==> src/rtl/axi4_rd_to_ahb_bridge.sv <==
// AXI4 read-only slave to AHB-Lite master bridge for frame-buffer fetch.
// Converts one AXI read burst at a time into pipelined AHB read transfers.
// Returned beats go through a small response FIFO, so the AXI R channel
// can apply backpressure without stalling the AHB data phase.
//
// Ports
//   clk, rst              clock, synchronous active-high reset
//   ar*                   AXI read address channel (slave side)
//   r*                    AXI read data channel (slave side)
//   ahb_h*                AHB-Lite master (read only: hwrite/hwdata tied off)
//
// state     | meaning
// ----------+-----------------------------------------------------------
// IDLE      | arready high, waiting for an AR handshake
// ADDR_ONLY | address phase with no data phase outstanding
// PIPE      | address of beat n+1 overlaps the data phase of beat n
// DATA_ONLY | data phase of the final beat, bus address phase is IDLE
// ERR       | error seen (or oversize request): remaining beats -> SLVERR
// DRAIN     | every beat queued, waiting for the FIFO to empty
module axi4_rd_to_ahb_bridge #(
  parameter int ADDR_W     = 32,
  parameter int DATA_W     = 64,
  parameter int ID_W       = 4,
  parameter int FIFO_DEPTH = 4
) (
  input  logic              clk,
  input  logic              rst,
  input  logic [ID_W-1:0]   arid,
  input  logic [ADDR_W-1:0] araddr,
  input  logic [7:0]        arlen,
  input  logic [2:0]        arsize,
  input  logic [1:0]        arburst,
  input  logic              arvalid,
  output logic              arready,
  output logic [ID_W-1:0]   rid,
  output logic [DATA_W-1:0] rdata,
  output logic [1:0]        rresp,
  output logic              rvalid,
  input  logic              rready,
  output logic              rlast,
  output logic [ADDR_W-1:0] ahb_haddr,
  output logic [2:0]        ahb_hburst,
  output logic [3:0]        ahb_hprot,
  output logic [2:0]        ahb_hsize,
  output logic [1:0]        ahb_htrans,
  output logic              ahb_hwrite,
  output logic [DATA_W-1:0] ahb_hwdata,
  input  logic [DATA_W-1:0] ahb_hrdata,
  input  logic              ahb_hready,
  input  logic              ahb_hresp
);

  localparam int PW = (FIFO_DEPTH > 1) ? $clog2(FIFO_DEPTH) : 1;
  localparam int CW = PW + 1;
  localparam int FW = DATA_W + 3;
  localparam logic [2:0] MAX_SIZE = 3'($clog2(DATA_W / 8));

  localparam logic [1:0] HT_IDLE   = 2'b00;
  localparam logic [1:0] HT_BUSY   = 2'b01;
  localparam logic [1:0] HT_NONSEQ = 2'b10;
  localparam logic [1:0] HT_SEQ    = 2'b11;

  typedef enum logic [2:0] {
    S_IDLE, S_ADDR_ONLY, S_PIPE, S_DATA_ONLY, S_ERR, S_DRAIN
  } state_t;

  state_t            state_q, next_state;
  logic [ID_W-1:0]   id_q;
  logic [ADDR_W-1:0] addr_q;
  logic [7:0]        len_q;
  logic [2:0]        size_q;
  logic [1:0]        burst_q;
  logic [7:0]        iss_cnt;
  logic [7:0]        push_cnt;
  logic              dphase_q;
  logic              nonseq_q;

  logic [FW-1:0]     fifo_mem [FIFO_DEPTH];
  logic [PW-1:0]     wr_ptr, rd_ptr;
  logic [CW-1:0]     fifo_cnt;
  logic [FW-1:0]     head;

  logic              acc, push, push_err, pop, credit, fifo_full, addr_last;
  logic [CW:0]       credit_sum;
  logic [FW-1:0]     push_word;
  logic [ADDR_W-1:0] incr_bytes, lin_addr, wrap_mask, wrap_addr, next_addr;
  logic              next_nonseq;

  // Next beat address; a wrap point or a 1KB crossing restarts with NONSEQ.
  always_comb begin
    incr_bytes  = ADDR_W'(1) << size_q;
    lin_addr    = addr_q + incr_bytes;
    wrap_mask   = ((ADDR_W'(len_q) + ADDR_W'(1)) << size_q) - ADDR_W'(1);
    wrap_addr   = (addr_q & ~wrap_mask) | (lin_addr & wrap_mask);
    next_addr   = lin_addr;
    next_nonseq = (lin_addr[9:0] == 10'd0);
    case (burst_q)
      2'b00: begin
        next_addr   = addr_q;
        next_nonseq = 1'b1;
      end
      2'b10: begin
        next_addr   = wrap_addr;
        next_nonseq = ((lin_addr & wrap_mask) == '0) || (wrap_addr[9:0] == 10'd0);
      end
      default: ;
    endcase
  end

  // A new address phase needs a guaranteed FIFO slot for its data beat.
  assign credit_sum = {1'b0, fifo_cnt} + {{CW{1'b0}}, dphase_q};
  assign credit     = credit_sum < (CW+1)'(FIFO_DEPTH);
  assign fifo_full  = (fifo_cnt == CW'(FIFO_DEPTH));
  assign pop        = (fifo_cnt != '0) && rready;
  assign addr_last  = (iss_cnt == len_q);
  assign push_word  = {(push_err ? '0 : ahb_hrdata), (push_err ? 2'b10 : 2'b00),
                       (push_cnt == len_q)};

  always_comb begin
    next_state = state_q;
    arready    = 1'b0;
    ahb_htrans = HT_IDLE;
    acc        = 1'b0;
    push       = 1'b0;
    push_err   = 1'b0;
    if (state_q == S_ADDR_ONLY || state_q == S_PIPE) begin
      if (credit) ahb_htrans = nonseq_q ? HT_NONSEQ : HT_SEQ;
      else        ahb_htrans = (iss_cnt != 8'd0) ? HT_BUSY : HT_IDLE;
    end
    case (state_q)
      S_IDLE: begin
        arready = 1'b1;
        if (arvalid) next_state = (arsize > MAX_SIZE) ? S_ERR : S_ADDR_ONLY;
      end
      S_ADDR_ONLY: begin
        if (credit && ahb_hready) begin
          acc        = 1'b1;
          next_state = addr_last ? S_DATA_ONLY : S_PIPE;
        end
      end
      S_PIPE: begin
        if (ahb_hresp) begin
          // Pipelined address is dropped; it was never accepted on a wait state.
          push       = ahb_hready;
          push_err   = 1'b1;
          next_state = S_ERR;
        end else if (ahb_hready) begin
          push = 1'b1;
          if (credit) begin
            acc        = 1'b1;
            next_state = addr_last ? S_DATA_ONLY : S_PIPE;
          end else begin
            next_state = S_ADDR_ONLY;
          end
        end
      end
      S_DATA_ONLY: begin
        if (ahb_hresp) begin
          push       = ahb_hready;
          push_err   = 1'b1;
          next_state = S_ERR;
        end else if (ahb_hready) begin
          push = 1'b1;
        end
      end
      S_ERR: begin
        // Finish the erroring data phase first, then synthesise the rest.
        if (dphase_q) begin
          push     = ahb_hready;
          push_err = 1'b1;
        end else if (!fifo_full) begin
          push     = 1'b1;
          push_err = 1'b1;
        end
      end
      S_DRAIN: begin
        if (fifo_cnt == '0) next_state = S_IDLE;
      end
      default: next_state = S_IDLE;
    endcase
    if (push && (push_cnt == len_q)) next_state = S_DRAIN;
  end

  always_ff @(posedge clk) begin
    if (rst) begin
      state_q  <= S_IDLE;
      id_q     <= '0;
      addr_q   <= '0;
      len_q    <= '0;
      size_q   <= '0;
      burst_q  <= '0;
      iss_cnt  <= '0;
      push_cnt <= '0;
      dphase_q <= 1'b0;
      nonseq_q <= 1'b1;
      wr_ptr   <= '0;
      rd_ptr   <= '0;
      fifo_cnt <= '0;
    end else begin
      state_q <= next_state;
      if (state_q == S_IDLE && arvalid) begin
        id_q     <= arid;
        addr_q   <= araddr;
        len_q    <= arlen;
        size_q   <= arsize;
        burst_q  <= arburst;
        iss_cnt  <= '0;
        push_cnt <= '0;
        dphase_q <= 1'b0;
        nonseq_q <= 1'b1;
      end else begin
        if (acc) begin
          addr_q   <= next_addr;
          nonseq_q <= next_nonseq;
          iss_cnt  <= iss_cnt + 8'd1;
        end
        if (acc)       dphase_q <= 1'b1;
        else if (push) dphase_q <= 1'b0;
        if (push) push_cnt <= push_cnt + 8'd1;
      end
      if (push) wr_ptr <= wr_ptr + 1'b1;
      if (pop)  rd_ptr <= rd_ptr + 1'b1;
      case ({push, pop})
        2'b10:   fifo_cnt <= fifo_cnt + 1'b1;
        2'b01:   fifo_cnt <= fifo_cnt - 1'b1;
        default: ;
      endcase
    end
  end

  always_ff @(posedge clk) begin
    if (push) fifo_mem[wr_ptr] <= push_word;
  end

  assign head       = fifo_mem[rd_ptr];
  assign rvalid     = (fifo_cnt != '0);
  assign rdata      = rvalid ? head[FW-1:3] : '0;
  assign rresp      = rvalid ? head[2:1] : 2'b00;
  assign rlast      = rvalid & head[0];
  assign rid        = id_q;

  assign ahb_haddr  = addr_q;
  assign ahb_hburst = (burst_q == 2'b00) ? 3'b000 : 3'b001;
  assign ahb_hprot  = 4'b0011;
  assign ahb_hsize  = size_q;
  assign ahb_hwrite = 1'b0;
  assign ahb_hwdata = '0;

endmodule

==> config.mk <==
export PLATFORM = ihp-sg13g2
export DESIGN_NAME = axi4_rd_to_ahb_bridge
export DESIGN_NICKNAME = d
export VERILOG_FILES = /design/src/rtl/axi4_rd_to_ahb_bridge.sv
export SDC_FILE = /design/constraint.sdc
export NUM_CORES = 1
export LEC_CHECK = 0
export ABC_AREA = 1
export BUFFER_PORTS_ARGS = -buffer_cell sg13g2_buf_4
export CAP_MARGIN = 10
export CORE_UTILIZATION = 50
export DETAILED_ROUTE_END_ITERATION = 12
export GPL_TIMING_DRIVEN = 0
export HOLD_SLACK_MARGIN = 0.02
export PLACE_DENSITY = 0.83
export RECOVER_POWER = 25
export SYNTH_ARGS = -nofsm -noshare
export SYNTH_HDL_FRONTEND = slang
export SYNTH_SLANG_ARGS = --single-unit
==> constraint.sdc <==
create_clock -name clk -period 2.9 [get_ports clk]
set_input_delay 0.145 -clock clk [delete_from_list [all_inputs] [get_ports clk]]
set_output_delay 0.145 -clock clk [all_outputs]
set_load 0.005 [all_outputs]
# Yosys cells after proc, flatten, opt, wreduce, memory -nomap -nowiden
# Memories as Yosys holds them, arrays and structs flattened. A register that Yosys moved wholly into a read port is not among the register bits.
# Cells that the tools add are included.
dict set report classes {
  add_sub_neg 10
  magnitude_cmp 2
  eq_ne 23
  shift 2
  mux 45
  bitwise 6
  reduce_logical 23
}
# op count
set ops {}
lappend ops {{64-bit 2-to-1 mux} 2}
lappend ops {{32-bit bitwise AND} 2}
lappend ops {{32-bit 2-to-1 mux} 2}
lappend ops {{32-bit case mux with 2 select lines} 1}
lappend ops {{32-bit adder} 1}
lappend ops {{32-bit logical NOT} 1}
lappend ops {{32-bit NOT} 1}
lappend ops {{32-bit OR} 1}
lappend ops {{1-bit by 3-bit left shift with 32-bit output, first input constant} 1}
lappend ops {{9-bit by 3-bit left shift with 32-bit output} 1}
lappend ops {{32-bit by 1-bit subtractor with 32-bit output, second input constant} 1}
lappend ops {{3-bit 2-to-1 mux} 8}
lappend ops {{10-bit logical NOT} 2}
lappend ops {{1-bit 2-to-1 mux} 19}
lappend ops {{3-bit case mux with 6 select lines} 1}
lappend ops {{8-bit by 1-bit adder with 8-bit output, second input constant} 2}
lappend ops {{8-bit equality test} 2}
lappend ops {{2-bit 2-to-1 mux} 7}
lappend ops {{3-bit inequality test, second input constant} 4}
lappend ops {{6-bit AND reduction} 2}
lappend ops {{2-bit inequality test, second input constant} 5}
lappend ops {{8-bit by 1-bit adder with 9-bit output, second input constant} 1}
lappend ops {{3-bit equality test, second input constant} 3}
lappend ops {{1-bit case mux with 2 select lines} 4}
lappend ops {{25 further kinds} 37}
dict set report word_totals {
  ff_bits 77
  ramBits 268
  inputBits 119
  word_cells 126
  memories 1
}
# memory depth width rd rd_ports_with_merged_regs write_ports line
set mem_list {}
lappend mem_list {fifo_mem 4 67 1 1 1 78} ;# logic [FW-1:0] fifo_mem [FIFO_DEPTH];

# Logic depth before layout (Yosys ltp)
# Gate-level depths: netlist of run 1.
dict set report logic_depth {
  word_depth 9
  mapped_depth 27
  ltp_nobuf 24
}

# Worst setup path after synthesis of run 1
# No wires, ideal clock.
dict set report synth_path {
  path_kind {register to register}
  startpoint {register size_q[0], in the netlist ahb_hsize[0]}
  endpoint {register addr_q[25], in the netlist ahb_haddr[25]}
  arrival_time_ps 2004
  required_ps 2775
  slack_ps 771
  path_stages_with_launch 26
  path_buffers 4
  path_cell_list {dfrbpq_1 buf_8 inv_8 buf_16 nor3_2 xnor2_1 nand2_2 nand2_2 nand2_2 nand2_2 nand3_1 nand2_2 nand3_1 nand2_2 nand3_1 buf_4 nor2_2 nand2b_2 buf_8 nor3_2 nand2_2 inv_2 a21oi_2 o21ai_1 nand2b_1 a21oi_2}
}
dict set report synth_via {
  elab_chain_len 8
  elab_cells_between_ends 11
  cone_classes {add/sub: 2; shift: 2; mux: 3; bitwise: 4}
}
# item line
set synth_rtl {}
lappend synth_rtl {{start, declared} 71} ;# logic [2:0] size_q;
lappend synth_rtl {{start signal, assigned} 205} ;# size_q <= arsize;
lappend synth_rtl {{9-bit by 3-bit left shift with 32-bit output} 93} ;# wrap_mask = ((ADDR_W'(len_q) + ADDR_W'(1)) << size_q) - ADDR_W'(1);
lappend synth_rtl {{32-bit by 1-bit subtractor with 32-bit output} 93}
lappend synth_rtl {{32-bit NOT} 94} ;# wrap_addr = (addr_q & ~wrap_mask) | (lin_addr & wrap_mask);
lappend synth_rtl {{32-bit bitwise AND} 94}
lappend synth_rtl {{32-bit OR} 94}
lappend synth_rtl {{32-bit case mux with 2 select lines (*)} 97} ;# case (burst_q)
lappend synth_rtl {{32-bit 2-to-1 mux (*)} 212} ;# if (acc) begin
lappend synth_rtl {{32-bit 2-to-1 mux (*)} 201} ;# if (state_q == S_IDLE && arvalid) begin
lappend synth_rtl {{end signal, assigned} 203} ;# addr_q <= araddr;
lappend synth_rtl {{end signal, assigned} 213} ;# addr_q <= next_addr;
lappend synth_rtl {{end, declared} 69} ;# logic [ADDR_W-1:0] addr_q;
# Every way passes the cells marked *; elsewhere a longest branch is shown, timed or not. The select of a mux whose other input is x is not followed.
# A chain may end at the register's enable or synchronous reset.

# Worst setup path after layout of run 1
dict set report layout_path {
  startpoint {register size_q[1], in the netlist ahb_hsize[1]}
  endpoint {register addr_q[28], in the netlist ahb_haddr[28]}
}
# Same word-level chain as after synthesis.

==> results of run 1 <==
## path summary, 6_finish.rpt
check / start / to / cells after the start
hold reg to reg: fifo_mem[1][46] / fifo_mem[1][46] / 2
hold / removal: arlen[4] / len_q[4] / 3
setup reg to reg: ahb_hsize[1] / ahb_haddr[28] / 22
setup / recovery: ahb_hsize[1] / ahb_haddr[28] / 22
## metrics by stage
step,total power [mW],area [um2]
after floorplan,13.1,37100
after global placement,15.5,40400
after detailed placement,16.0,41300
after CTS,20.2,44000
after global routing,21.1,44000
final,20.2,44000
## metal layers
| layer | vias to the layer above | routed length [um] | track usage (%) |
|---|---|---|---|
| Metal5 | - | 118 | 0 |
| Metal1 | 8924 | - | - |
| Metal2 | 8316 | 42900 | 31.9 |
| Metal4 | 14 | 6650 | 1.07 |
| Metal3 | 885 | 35400 | 18.2 |
## state kept, by name, indices dropped and copies added (netlist names), 3 cells and up, named ones only
name,cells
fifo_mem,264
ahb_haddr,32
iss_cnt,8
len_q,8
push_cnt,8
rid,4
ahb_hsize,3
fifo_cnt,3
state_q,3
## cells in the mapped netlist, drive strengths merged
library cell  number  area [um2]
buf              240        1930
xnor2             26         377
nand2            282        2090
nand2b            22         205
nand4              9        98.0
a221oi             8         116
nor3              46         446
tiehi              1        7.26
a21oi            287        2630
inv              236        1340
a21o              12         152
nand3b             3        38.1
xor2              17         247
and3               4        50.8
tielo              1        7.26
nor2b             89         807
nor4               7        76.2
o21ai            327        2970
and2               8        72.6
mux2             130        2360
nand3             56         508
a22oi             11         119
dfrbpq           343       16800
nor2              84         635
## repair_timing
| action | in CTS | in global routing |
|---|---|---|
| gates resized for setup | 0 | 1 |
| hold buffers | 20 | 5 |
| hold endpoints to repair | 20 | 5 |
| setup endpoints to repair | 0 | 8 |
## where the power goes
| group | total [mW] | internal (mW) | switching, mW |
|---|---|---|---|
| combinational | 7.02 | 2.91 | 4.11 |
| sequential | 9.13 | 8.66 | 0.468 |
| clock | 4.04 | 2.62 | 1.42 |
| total | 20.2 | 14.2 | 6.00 |
## placed cells by master, fill, tap and decap left out
master,n
buf_1,358
tiehi,345
dfrbpq_1,343
o21ai_1,327
a21oi_1,283
nand2_1,271
inv_1,232
buf_4,191
mux2_1,130
nor2b_1,89
nor2_1,78
tielo,70
nand3_1,56
buf_16,50
nor3_1,42
dlygate4sd2_1,37
xnor2_1,26
dlygate4sd3_1,25
nand2b_1,21
xor2_1,17
a21o_1,12
buf_8,12
nand2_2,11
a22oi_1,11
nand4_1,9
a221oi_1,8
and2_1,8
nor4_1,7
nor2_2,6
buf_2,4
nor3_2,4
a21oi_2,4
and3_1,3
nand3b_1,3
inv_2,2
inv_8,1
inv_16,1
inv_4,1
nand2b_2,1
and3_2,1
## area by class of cell
cell class                      instances  area, um2  share of cell area (%)
Buffer                                240       1930                    4.38
Clock buffer                           57       2390                    5.43
Clock inverter                          1       5.44                  0.0124
Inverter                              236       1340                    3.03
Multi-Input combinational cell       1428      14000                    31.8
Sequential cell                       343      16800                    38.2
Tie cell                              415       3010                    6.84
Timing Repair Buffer                  380       4580                    10.4
## worst min-delay path: cells and delay by family
kind | cells | cell delay (ns)
AOI/OAI and AO/OA | 2 | 0.14
buffers and inverters | 1 | 0.06
## cell families after synthesis
family,Yosys count
AO/OA/AOI/OAI,645
multiplexers,130
buffers and inverters,476
AND/OR/NAND/NOR,610
XOR/XNOR,43
other,2
flip-flops,343
==> results.json, run 1 <==
{
  "outcome": "completed",
  "io_buffers": 227,
  "worst_pin_slew_ns": 0.316,
  "max_stage_delay_ns": 0.23,
  "dieArea_mm2": 0.0876,
  "drcViolationCount": 0,
  "synth_area_per_cell_um2": 15.2,
  "finClkSkew_ns": 0.0117,
  "reg2reg_setup_slack_ns": 0.23,
  "path_delay_family": "simple AND/OR/NAND/NOR gates",
  "rows": 68,
  "worstSetupStartpointType": "flip-flop",
  "drv_fanout": 0,
  "vdd_drop_max_mv": 10.0,
  "critPathSlowestCell": "dfrbpq_1",
  "endpoint_kind": "flip-flop",
  "cts_max_path_buffers": 3,
  "grt_use_total_pct": 12.4,
  "cp_common_cell": "nand2_2",
  "setup_ws_ns": 0.233,
  "grt_pass1_vias": 17800,
  "totalWireLength_um": 85000,
  "cts_root_buf": "buf_8",
  "postCtsSetupBuffers": 0,
  "clk_latency_ns": 0.33,
  "final_max_slew_viol_count": 0,
  "ys_types": 38,
  "n_antenna_cell": 0,
  "fin_util_pct": 65.7,
  "dr.pass1.iters": 5,
  "n_fill_cell": 3210,
  "io_pins": 301,
  "power-per-cell-area_mw_per_mm2": 458,
  "slew_headroom_pct": 87.4,
  "instances_no_fill": 3100,
  "yosys_warnings": 1,
  "required_ns": 3.11,
  "placedCellCount": 3017,
  "fin_tns_setup_ns": 0,
  "grt_start_max_net_pins": 9,
  "dp_hpwl_um": 67000,
  "min_path_type": "in2reg",
  "worst-path-max-fanout": 8,
  "hold_violations": 0,
  "rsz0062_at_grt": "no",
  "antenna_found_initial": 0,
  "synth_compound_area_share_pct": 17.5,
  "synth_seq_cells": 343,
  "synthCells": 2249,
  "cts_tree": "built",
  "wl_per_cell_um": 27.4,
  "drv_cap": 0,
  "critPathKind": "reg2reg",
  "final_nets": 3215,
  "arrival_ns": 2.87,
  "die_h_um": 296,
  "setup_viol": 0,
  "p_leak_nw": 1730,
  "synthSimpleGateAreaFrac_pct": 14.8,
  "path_cells": "buf_16 -> buf_2 -> inv_16 -> nor3_1 -> xnor2_1 -> nand2_2 -> nand2_2 -> nand3_1 -> nand2_2 -> nand3_1 -> nand2_2 -> nand3_1 -> buf_4 -> nor2_2 -> nand2b_2 -> buf_8 -> nor2_1 -> nand2_1 -> nor3_1 -> xor2_1 -> o21ai_1 -> a21oi_1",
  "post-route-period-util_pct": 92.0,
  "drt_iter0_markers": 1358,
  "path_clk_slew_ns": 0.03,
  "detail-route-antenna-nets": 0,
  "fmax_mhz": 375,
  "synth_comb_area_leader": "compound AO/OA/AOI/OAI gates",
  "crit_buf_inv": 5,
  "synthXorXnorAreaFrac_pct": 1.83,
  "layout-drive-gt1-share_pct": 9.32,
  "floorplan.initialDensity_pct": 50.9,
  "die_width_um": 296,
  "muxShareOfSynthArea_pct": 6.92,
  "period_minus_slack_ns": 2.67,
  "numCtsBuffers": 52,
  "netlist_area_mm2": 0.0341,
  "num_tap_cells": 0,
  "routabilityCongestion": 0.574,
  "htreeDepth": 3,
  "dp_slack_ns": 0.163,
  "ys_seq_area_share_pct": 49.3,
  "core_region_area_mm2": 0.0670,
  "area_growth_pct": 29.3,
  "routed-via-count": 18100,
  "cts.sinks": 343,
  "gr-total-overflow": 0,
  "grt_pass1_wl_um": 129000,
  "holdWs_ns": 0.0450,
  "routed_via_density": 5.85
}
Note: power is estimated with default switching activity, not from simulation.
==> run 2, diff against run 1 <==
Settings changed: CORE_UTILIZATION 50 to 48, PLACE_DENSITY 0.83 to 0.8.
==> run 2 against run 1 <==
  * Largest cell class unchanged
  * Routed wire length about the same
  * Fmax is 1.0% higher
  * Critical endpoint is now ahb_haddr[26]
  * Register-to-register slack improved by 0.03 ns
  * Clock skew about the same
  * Non-clock buffer count is 5 higher
  * Critical path type unchanged
  * Worst setup slack improved by 0.026 ns
  * Clock power barely moved
  * Hold slack improved by 0.0073 ns
  * Critical path depth grew 2
  * Total power about the same
  * Largest power group unchanged
  * Clock-buffer cell count stayed put
  * Core utilization is 3.0 points lower
==> results.json, run 2 (synthesis results as in run 1) <==
{
  "core_region_area_mm2": 0.0704,
  "vdd_drop_max_mv": 15.2,
  "cts_max_path_buffers": 3,
  "finClkSkew_ns": 0.0117,
  "switching_power_mw": 6.00,
  "critPathCapture": "ahb_haddr[26]",
  "rows": 70,
  "required_ns": 3.10,
  "cts_root_buf": "buf_8",
  "hold_violations": 0,
  "switching_share_pct": 29.7,
  "path_delay_family": "simple AND/OR/NAND/NOR gates",
  "layout_commonest_cell": "buf_1",
  "drt_iter0_markers": 1269,
  "n_fill_cell": 3524,
  "critPathSlowestCell": "dfrbpq_1",
  "outcome": "completed",
  "num_tap_cells": 0,
  "grt_use_total_pct": 11.9,
  "worstSetupStartpointType": "flip-flop",
  "power-per-cell-area_mw_per_mm2": 458,
  "final_nets": 3220,
  "drcViolationCount": 0,
  "die_h_um": 301,
  "dieArea_mm2": 0.0909,
  "grt.metal3_usage_pct": 17.8,
  "top_usage_layer": "Metal2",
  "ff2ff_path_depth": 24,
  "reg2reg_setup_slack_ns": 0.26,
  "cp_common_cell": "nand2_2",
  "htreeDepth": 3,
  "io_buffers": 227,
  "p_leak_nw": 1920,
  "final_cell_mix": "359 x buf_1, 345 x tiehi, 343 x dfrbpq_1",
  "dr.pass1.iters": 5,
  "numCtsBuffers": 52,
  "rsz0062_at_grt": "no",
  "timing.rr.start": "ahb_hsize[1]",
  "antenna_found_initial": 0,
  "n_antenna_cell": 0,
  "drv_cap": 0,
  "r2r_end": "ahb_haddr[26]",
  "routed-via-count": 18000,
  "power.share.combinational_pct": 34.9,
  "die_width_um": 301,
  "crit_buf_inv": 5,
  "routabilityCongestion": 0.568,
  "gr-total-overflow": 0,
  "crit_cells": 24,
  "cts.sinks": 343,
  "layout-drive-gt1-share_pct": 9.34,
  "grt_pass1_vias": 17800,
  "p_clk_share_pct": 20.0,
  "worst-path-max-fanout": 8,
  "slew_headroom_pct": 86.3,
  "drv_fanout": 0,
  "detail-route-antenna-nets": 0,
  "area_growth_pct": 29.5,
  "p_seq_share_pct": 45.1,
  "dp_hpwl_um": 67000,
  "use_metal4_pct": 0.586,
  "fin_tns_setup_ns": 0,
  "endpoint_kind": "flip-flop",
  "p_int_mw": 14.2,
  "clk_latency_ns": 0.33,
  "post-route-period-util_pct": 91.1,
  "path_cells": "buf_16 -> buf_2 -> inv_16 -> nand3_1 -> nor2_2 -> nand2_2 -> nand2_2 -> nand2_2 -> nand2_2 -> nand3_1 -> nand2_2 -> nand3_1 -> nand2_2 -> nand3_1 -> buf_4 -> nor2_2 -> nand2b_2 -> buf_8 -> nor3_2 -> nand2_2 -> nor3_2 -> a21oi_1 -> o21ai_1 -> a21oi_2",
  "totalWireLength_um": 84900,
  "crit_start": "ahb_hsize[1]",
  "period_minus_slack_ns": 2.64,
  "regArea_mm2": 0.0168,
  "fmax_mhz": 379,
  "hold_start": "araddr[8]",
  "largest_register_ffs": 264,
  "worst_pin_slew_ns": 0.345,
  "min_path_type": "in2reg",
  "arrival_ns": 2.84,
  "routed_via_density": 5.79,
  "max_stage_delay_ns": 0.22,
  "final_max_slew_viol_count": 0,
  "grt_start_max_net_pins": 11,
  "grt_pass1_wl_um": 127000,
  "fin_util_pct": 62.7,
  "floorplan.initialDensity_pct": 48.4,
  "regMostFlops": "fifo_mem",
  "multi_input_area_mm2": 0.0140,
  "setup_viol": 0,
  "path_clk_slew_ns": 0.03,
  "cts_tree": "built",
  "grt_use_metal2_pct": 30.4,
  "critPathKind": "reg2reg",
  "wl_per_cell_um": 27.4,
  "io_pins": 301
}
[run 2: final cells by class]
cell class,instances,share of cell area [%]
buffer,240,4.38
sequential,343,38.1
clock inverter,1,0.0123
inverter,236,3.03
multi-input combinational,1428,31.7
timing repair buffer,385,10.5
clock buffer,57,5.42
tie,415,6.83
[run 2: how the worst min path moves through the flow]
| stage | to | slack, ns | depth (start not counted) |
|---|---|---|---|
| final | ahb_haddr[8] | 0.05 | 3 |
| after detailed placement | fifo_mem[1][25] | 0.29 | 2 |
| after CTS | ahb_haddr[9] | 0.02 | 3 |
| after global placement | fifo_mem[1][11] | 0.29 | 2 |
| after global routing | len_q[6] | 0.02 | 3 |
| after floorplan | len_q[1] | 0.24 | 2 |
[run 2: power groups by stage]
stage | registers [mW] | clock network [mW] | logic, mW
after floorplan | 9.02 | 0 | 4.05
after global placement | 9.11 | 0 | 6.40
after detailed placement | 9.17 | 0 | 6.89
after CTS | 9.12 | 4.05 | 7.00
after global routing | 9.20 | 4.21 | 7.70
final | 9.12 | 4.03 | 7.05
[run 2: tightest hold or removal path, stage by stage]
cell      delay, ns
buf_4          0.06
o21ai_1        0.10
a221oi_1       0.04
[run 2: what timing repair did]
| action | CTS | global route |
|---|---|---|
| hold buffers | 22 | 6 |
| gates resized for setup | 0 | 1 |
| setup buffers | 0 | 2 |
| hold endpoints to repair | 22 | 6 |
| endpoints found under the setup margin | 0 | 11 |
[run 2: metal layers]
metal	wire length, um	up-vias	part of all wire, %
Metal1	-	8952	-
Metal2	43900	8234	52
Metal3	35800	787	42
Metal5	41	-	0.048
Metal4	5200	6	6.1
[run 2: per-stage QoR]
| stage | hold WS, ns | cell area [um2] | total power [mW] | setup WS [ns] | cells |
|---|---|---|---|---|---|
| 2_1_floorplan | 0.245 | 37100 | 13.1 | 0.771 | 2662 |
| 3_3_place_gp | 0.290 | 40400 | 15.5 | 0.544 | 2889 |
| 3_5_place_dp | 0.293 | 41300 | 16.1 | 0.202 | 3016 |
| 4_1_cts | 0.0218 | 44000 | 20.2 | 0.182 | 3096 |
| 5_1_grt | 0.0215 | 44100 | 21.1 | 0.0124 | 3105 |
| 6_report | 0.0522 | 44100 | 20.2 | 0.259 | 3105 |
==> run 3, diff against run 2 <==
Settings changed: CELL_PAD_IN_SITES_DETAIL_PLACEMENT set to 2, CELL_PAD_IN_SITES_GLOBAL_PLACEMENT set to 2, CORE_UTILIZATION 48 to 37, PLACE_DENSITY 0.8 to 0.91.
==> run 3 against run 2 <==
  * Sequential power is 1% higher
  * Register-to-register slack got worse by 0.19 ns
  * Worst setup slack got worse by 0.19 ns
  * Highest routed layer unchanged
  * Critical endpoint is now ahb_haddr[21]
  * Critical path depth is 3 higher
  * Global-route usage up 0.83 points
  * Routed wire length rose by 35%
  * Fmax is 6.9% lower
  * Clock skew fell by 0.0026 ns
==> results.json, run 3 (synthesis results as in run 1) <==
{
  "holdWs_ns": 0.0639,
  "n_fill_cell": 5877,
  "dr.pass1.iters": 5,
  "clk_latency_ns": 0.29,
  "wl_per_cell_um": 37.0,
  "largest_register_ffs": 264,
  "grt_start_max_net_pins": 9,
  "grt_pass1_vias": 19800,
  "critPathSlowestCell": "dfrbpq_1",
  "area_growth_pct": 29.3,
  "vdd_drop_max_mv": 10.7,
  "critPathKind": "reg2reg",
  "timing.rr.start": "ahb_hsize[0]",
  "floorplan.initialDensity_pct": 37.7,
  "crit_start": "ahb_hsize[0]",
  "n_antenna_cell": 0,
  "grt_use_total_pct": 12.7,
  "drv_fanout": 0,
  "setup_viol": 0,
  "path_clk_slew_ns": 0.03,
  "worstSetupStartpointType": "flip-flop",
  "period_minus_slack_ns": 2.83,
  "io_buffers": 227,
  "regMostFlops": "fifo_mem",
  "finish.instance_area_mm2": 0.0441,
  "ff2ff_path_depth": 27,
  "placedCellCount": 3017,
  "wl_metal3_um": 43700,
  "final_cell_mix": "354 x buf_1, 345 x tiehi, 343 x dfrbpq_1",
  "arrival_ns": 2.99,
  "endpoint_kind": "flip-flop",
  "io_pins": 301,
  "wl_metal2_um": 65400,
  "die_width_um": 338,
  "rsz0062_at_grt": "yes",
  "drcViolationCount": 0,
  "crit_cells": 27,
  "dieArea_mm2": 0.115,
  "routed_via_density": 6.13,
  "reg2reg_setup_slack_ns": 0.07,
  "dr_wl_metal4_um": 5170,
  "cts.sinks": 343,
  "totalWireLength_um": 114000,
  "detail-route-antenna-nets": 0,
  "layout-drive-gt1-share_pct": 10.7,
  "finClkSkew_ns": 0.00907,
  "dpl_cell_area_mm2": 0.0413,
  "num_tap_cells": 0,
  "worst-path-max-fanout": 8,
  "numCtsBuffers": 52,
  "layout_commonest_cell": "buf_1",
  "core_region_area_mm2": 0.0904,
  "required_ns": 3.05,
  "die_h_um": 338,
  "drt_iter0_markers": 1276,
  "slew_headroom_pct": 86.6,
  "cp_common_cell": "nand2_2",
  "post-route-period-util_pct": 97.8,
  "hold_violations": 0,
  "max_stage_delay_ns": 0.23,
  "outcome": "completed",
  "antenna_found_initial": 0,
  "power-per-cell-area_mw_per_mm2": 484,
  "fin_tns_setup_ns": 0,
  "drv_cap": 0,
  "fin_util_pct": 48.7,
  "cts_tree": "built",
  "fmax_mhz": 353,
  "dp_hpwl_um": 83500,
  "final_nets": 3202,
  "path_delay_family": "simple AND/OR/NAND/NOR gates",
  "crit_buf_inv": 6,
  "cts_root_buf": "buf_16",
  "r2r_end": "ahb_haddr[21]",
  "p_leak_nw": 3090,
  "critPathCapture": "ahb_haddr[21]",
  "final_max_slew_viol_count": 0,
  "instances_no_fill": 3087,
  "routed-via-count": 18900,
  "min_path_type": "in2reg",
  "worst_pin_slew_ns": 0.336,
  "gr-total-overflow": 0,
  "routabilityCongestion": 0.539,
  "grt_pass1_wl_um": 168000,
  "cts_max_path_buffers": 3,
  "rows": 79,
  "htreeDepth": 3
}
## run 3: changes by cell type in the layout (fill, tap and decap cells not counted), moves of 3 or more
cell and delta:
dlygate4sd3_1 -23, dlygate4sd2_1 -25, buf_16 +9, nor3_1 -3, buf_2 +3, buf_1 -5, buf_4 +32, nor3_2 +3
buf_8 -9
## run 3: what timing repair did
item	4_1_cts	5_1_grt
hold buffers	5	0
resized for setup	1	9
endpoints found under the setup margin	7	32
pin swaps	0	5
gates cloned	0	0
setup buffers	0	7
endpoints found under the hold margin	5	0
## run 3: worst min-delay path by stage
stage | from | to | slack, ns | depth (start not counted)
after floorplan | arlen[1] | len_q[1] | 0.24 | 2
after global placement | fifo_mem[2][7] | fifo_mem[2][7] | 0.29 | 2
after detailed placement | fifo_mem[1][7] | fifo_mem[1][7] | 0.30 | 2
after CTS | arlen[0] | len_q[0] | 0.02 | 3
after global routing | arlen[1] | len_q[1] | 0.02 | 3
final | arlen[1] | len_q[1] | 0.06 | 3
## run 3: area by class of cell
cell class              instances  area, um2  area share (%)
flip-flops and latches        343      16800            38.1
multi-input cells            1428      14000            31.8
repair buffers                367       4370            9.92
tie cells                     415       3010            6.84
clock buffers                  57       2590            5.87
plain buffers                 240       1930            4.38
inverters                     236       1340            3.03
clock inverters                 1       5.44          0.0124
## run 3: worst min-delay path, delay by kind of cell
kind	cells	cell delay (ns)
AO/OA/AOI/OAI	1	0.07
buffers and inverters	2	0.10
## run 3: where the power goes
group	switching, mW	internal, mW	total (mW)
logic	4.70	2.96	7.66
clock network	1.60	2.86	4.46
registers	0.564	8.66	9.22
total	6.86	14.5	21.3
## run 3: per-stage QoR
step | power (mW) | setup WS [ns]
floorplan | 13.1 | 0.771
global placement | 15.8 | 0.394
detailed placement | 16.5 | -0.0200
CTS | 21.2 | 0.0995
global route | 22.3 | -0.157
finish | 21.3 | 0.0650
## run 3: routing by layer
metal	vias to the layer above	track usage, %	share of wire [%]
Metal1	8914	-	-
Metal5	-	0	0.067
Metal4	15	0.638	4.5
Metal3	620	17.3	38
Metal2	9361	34.8	57
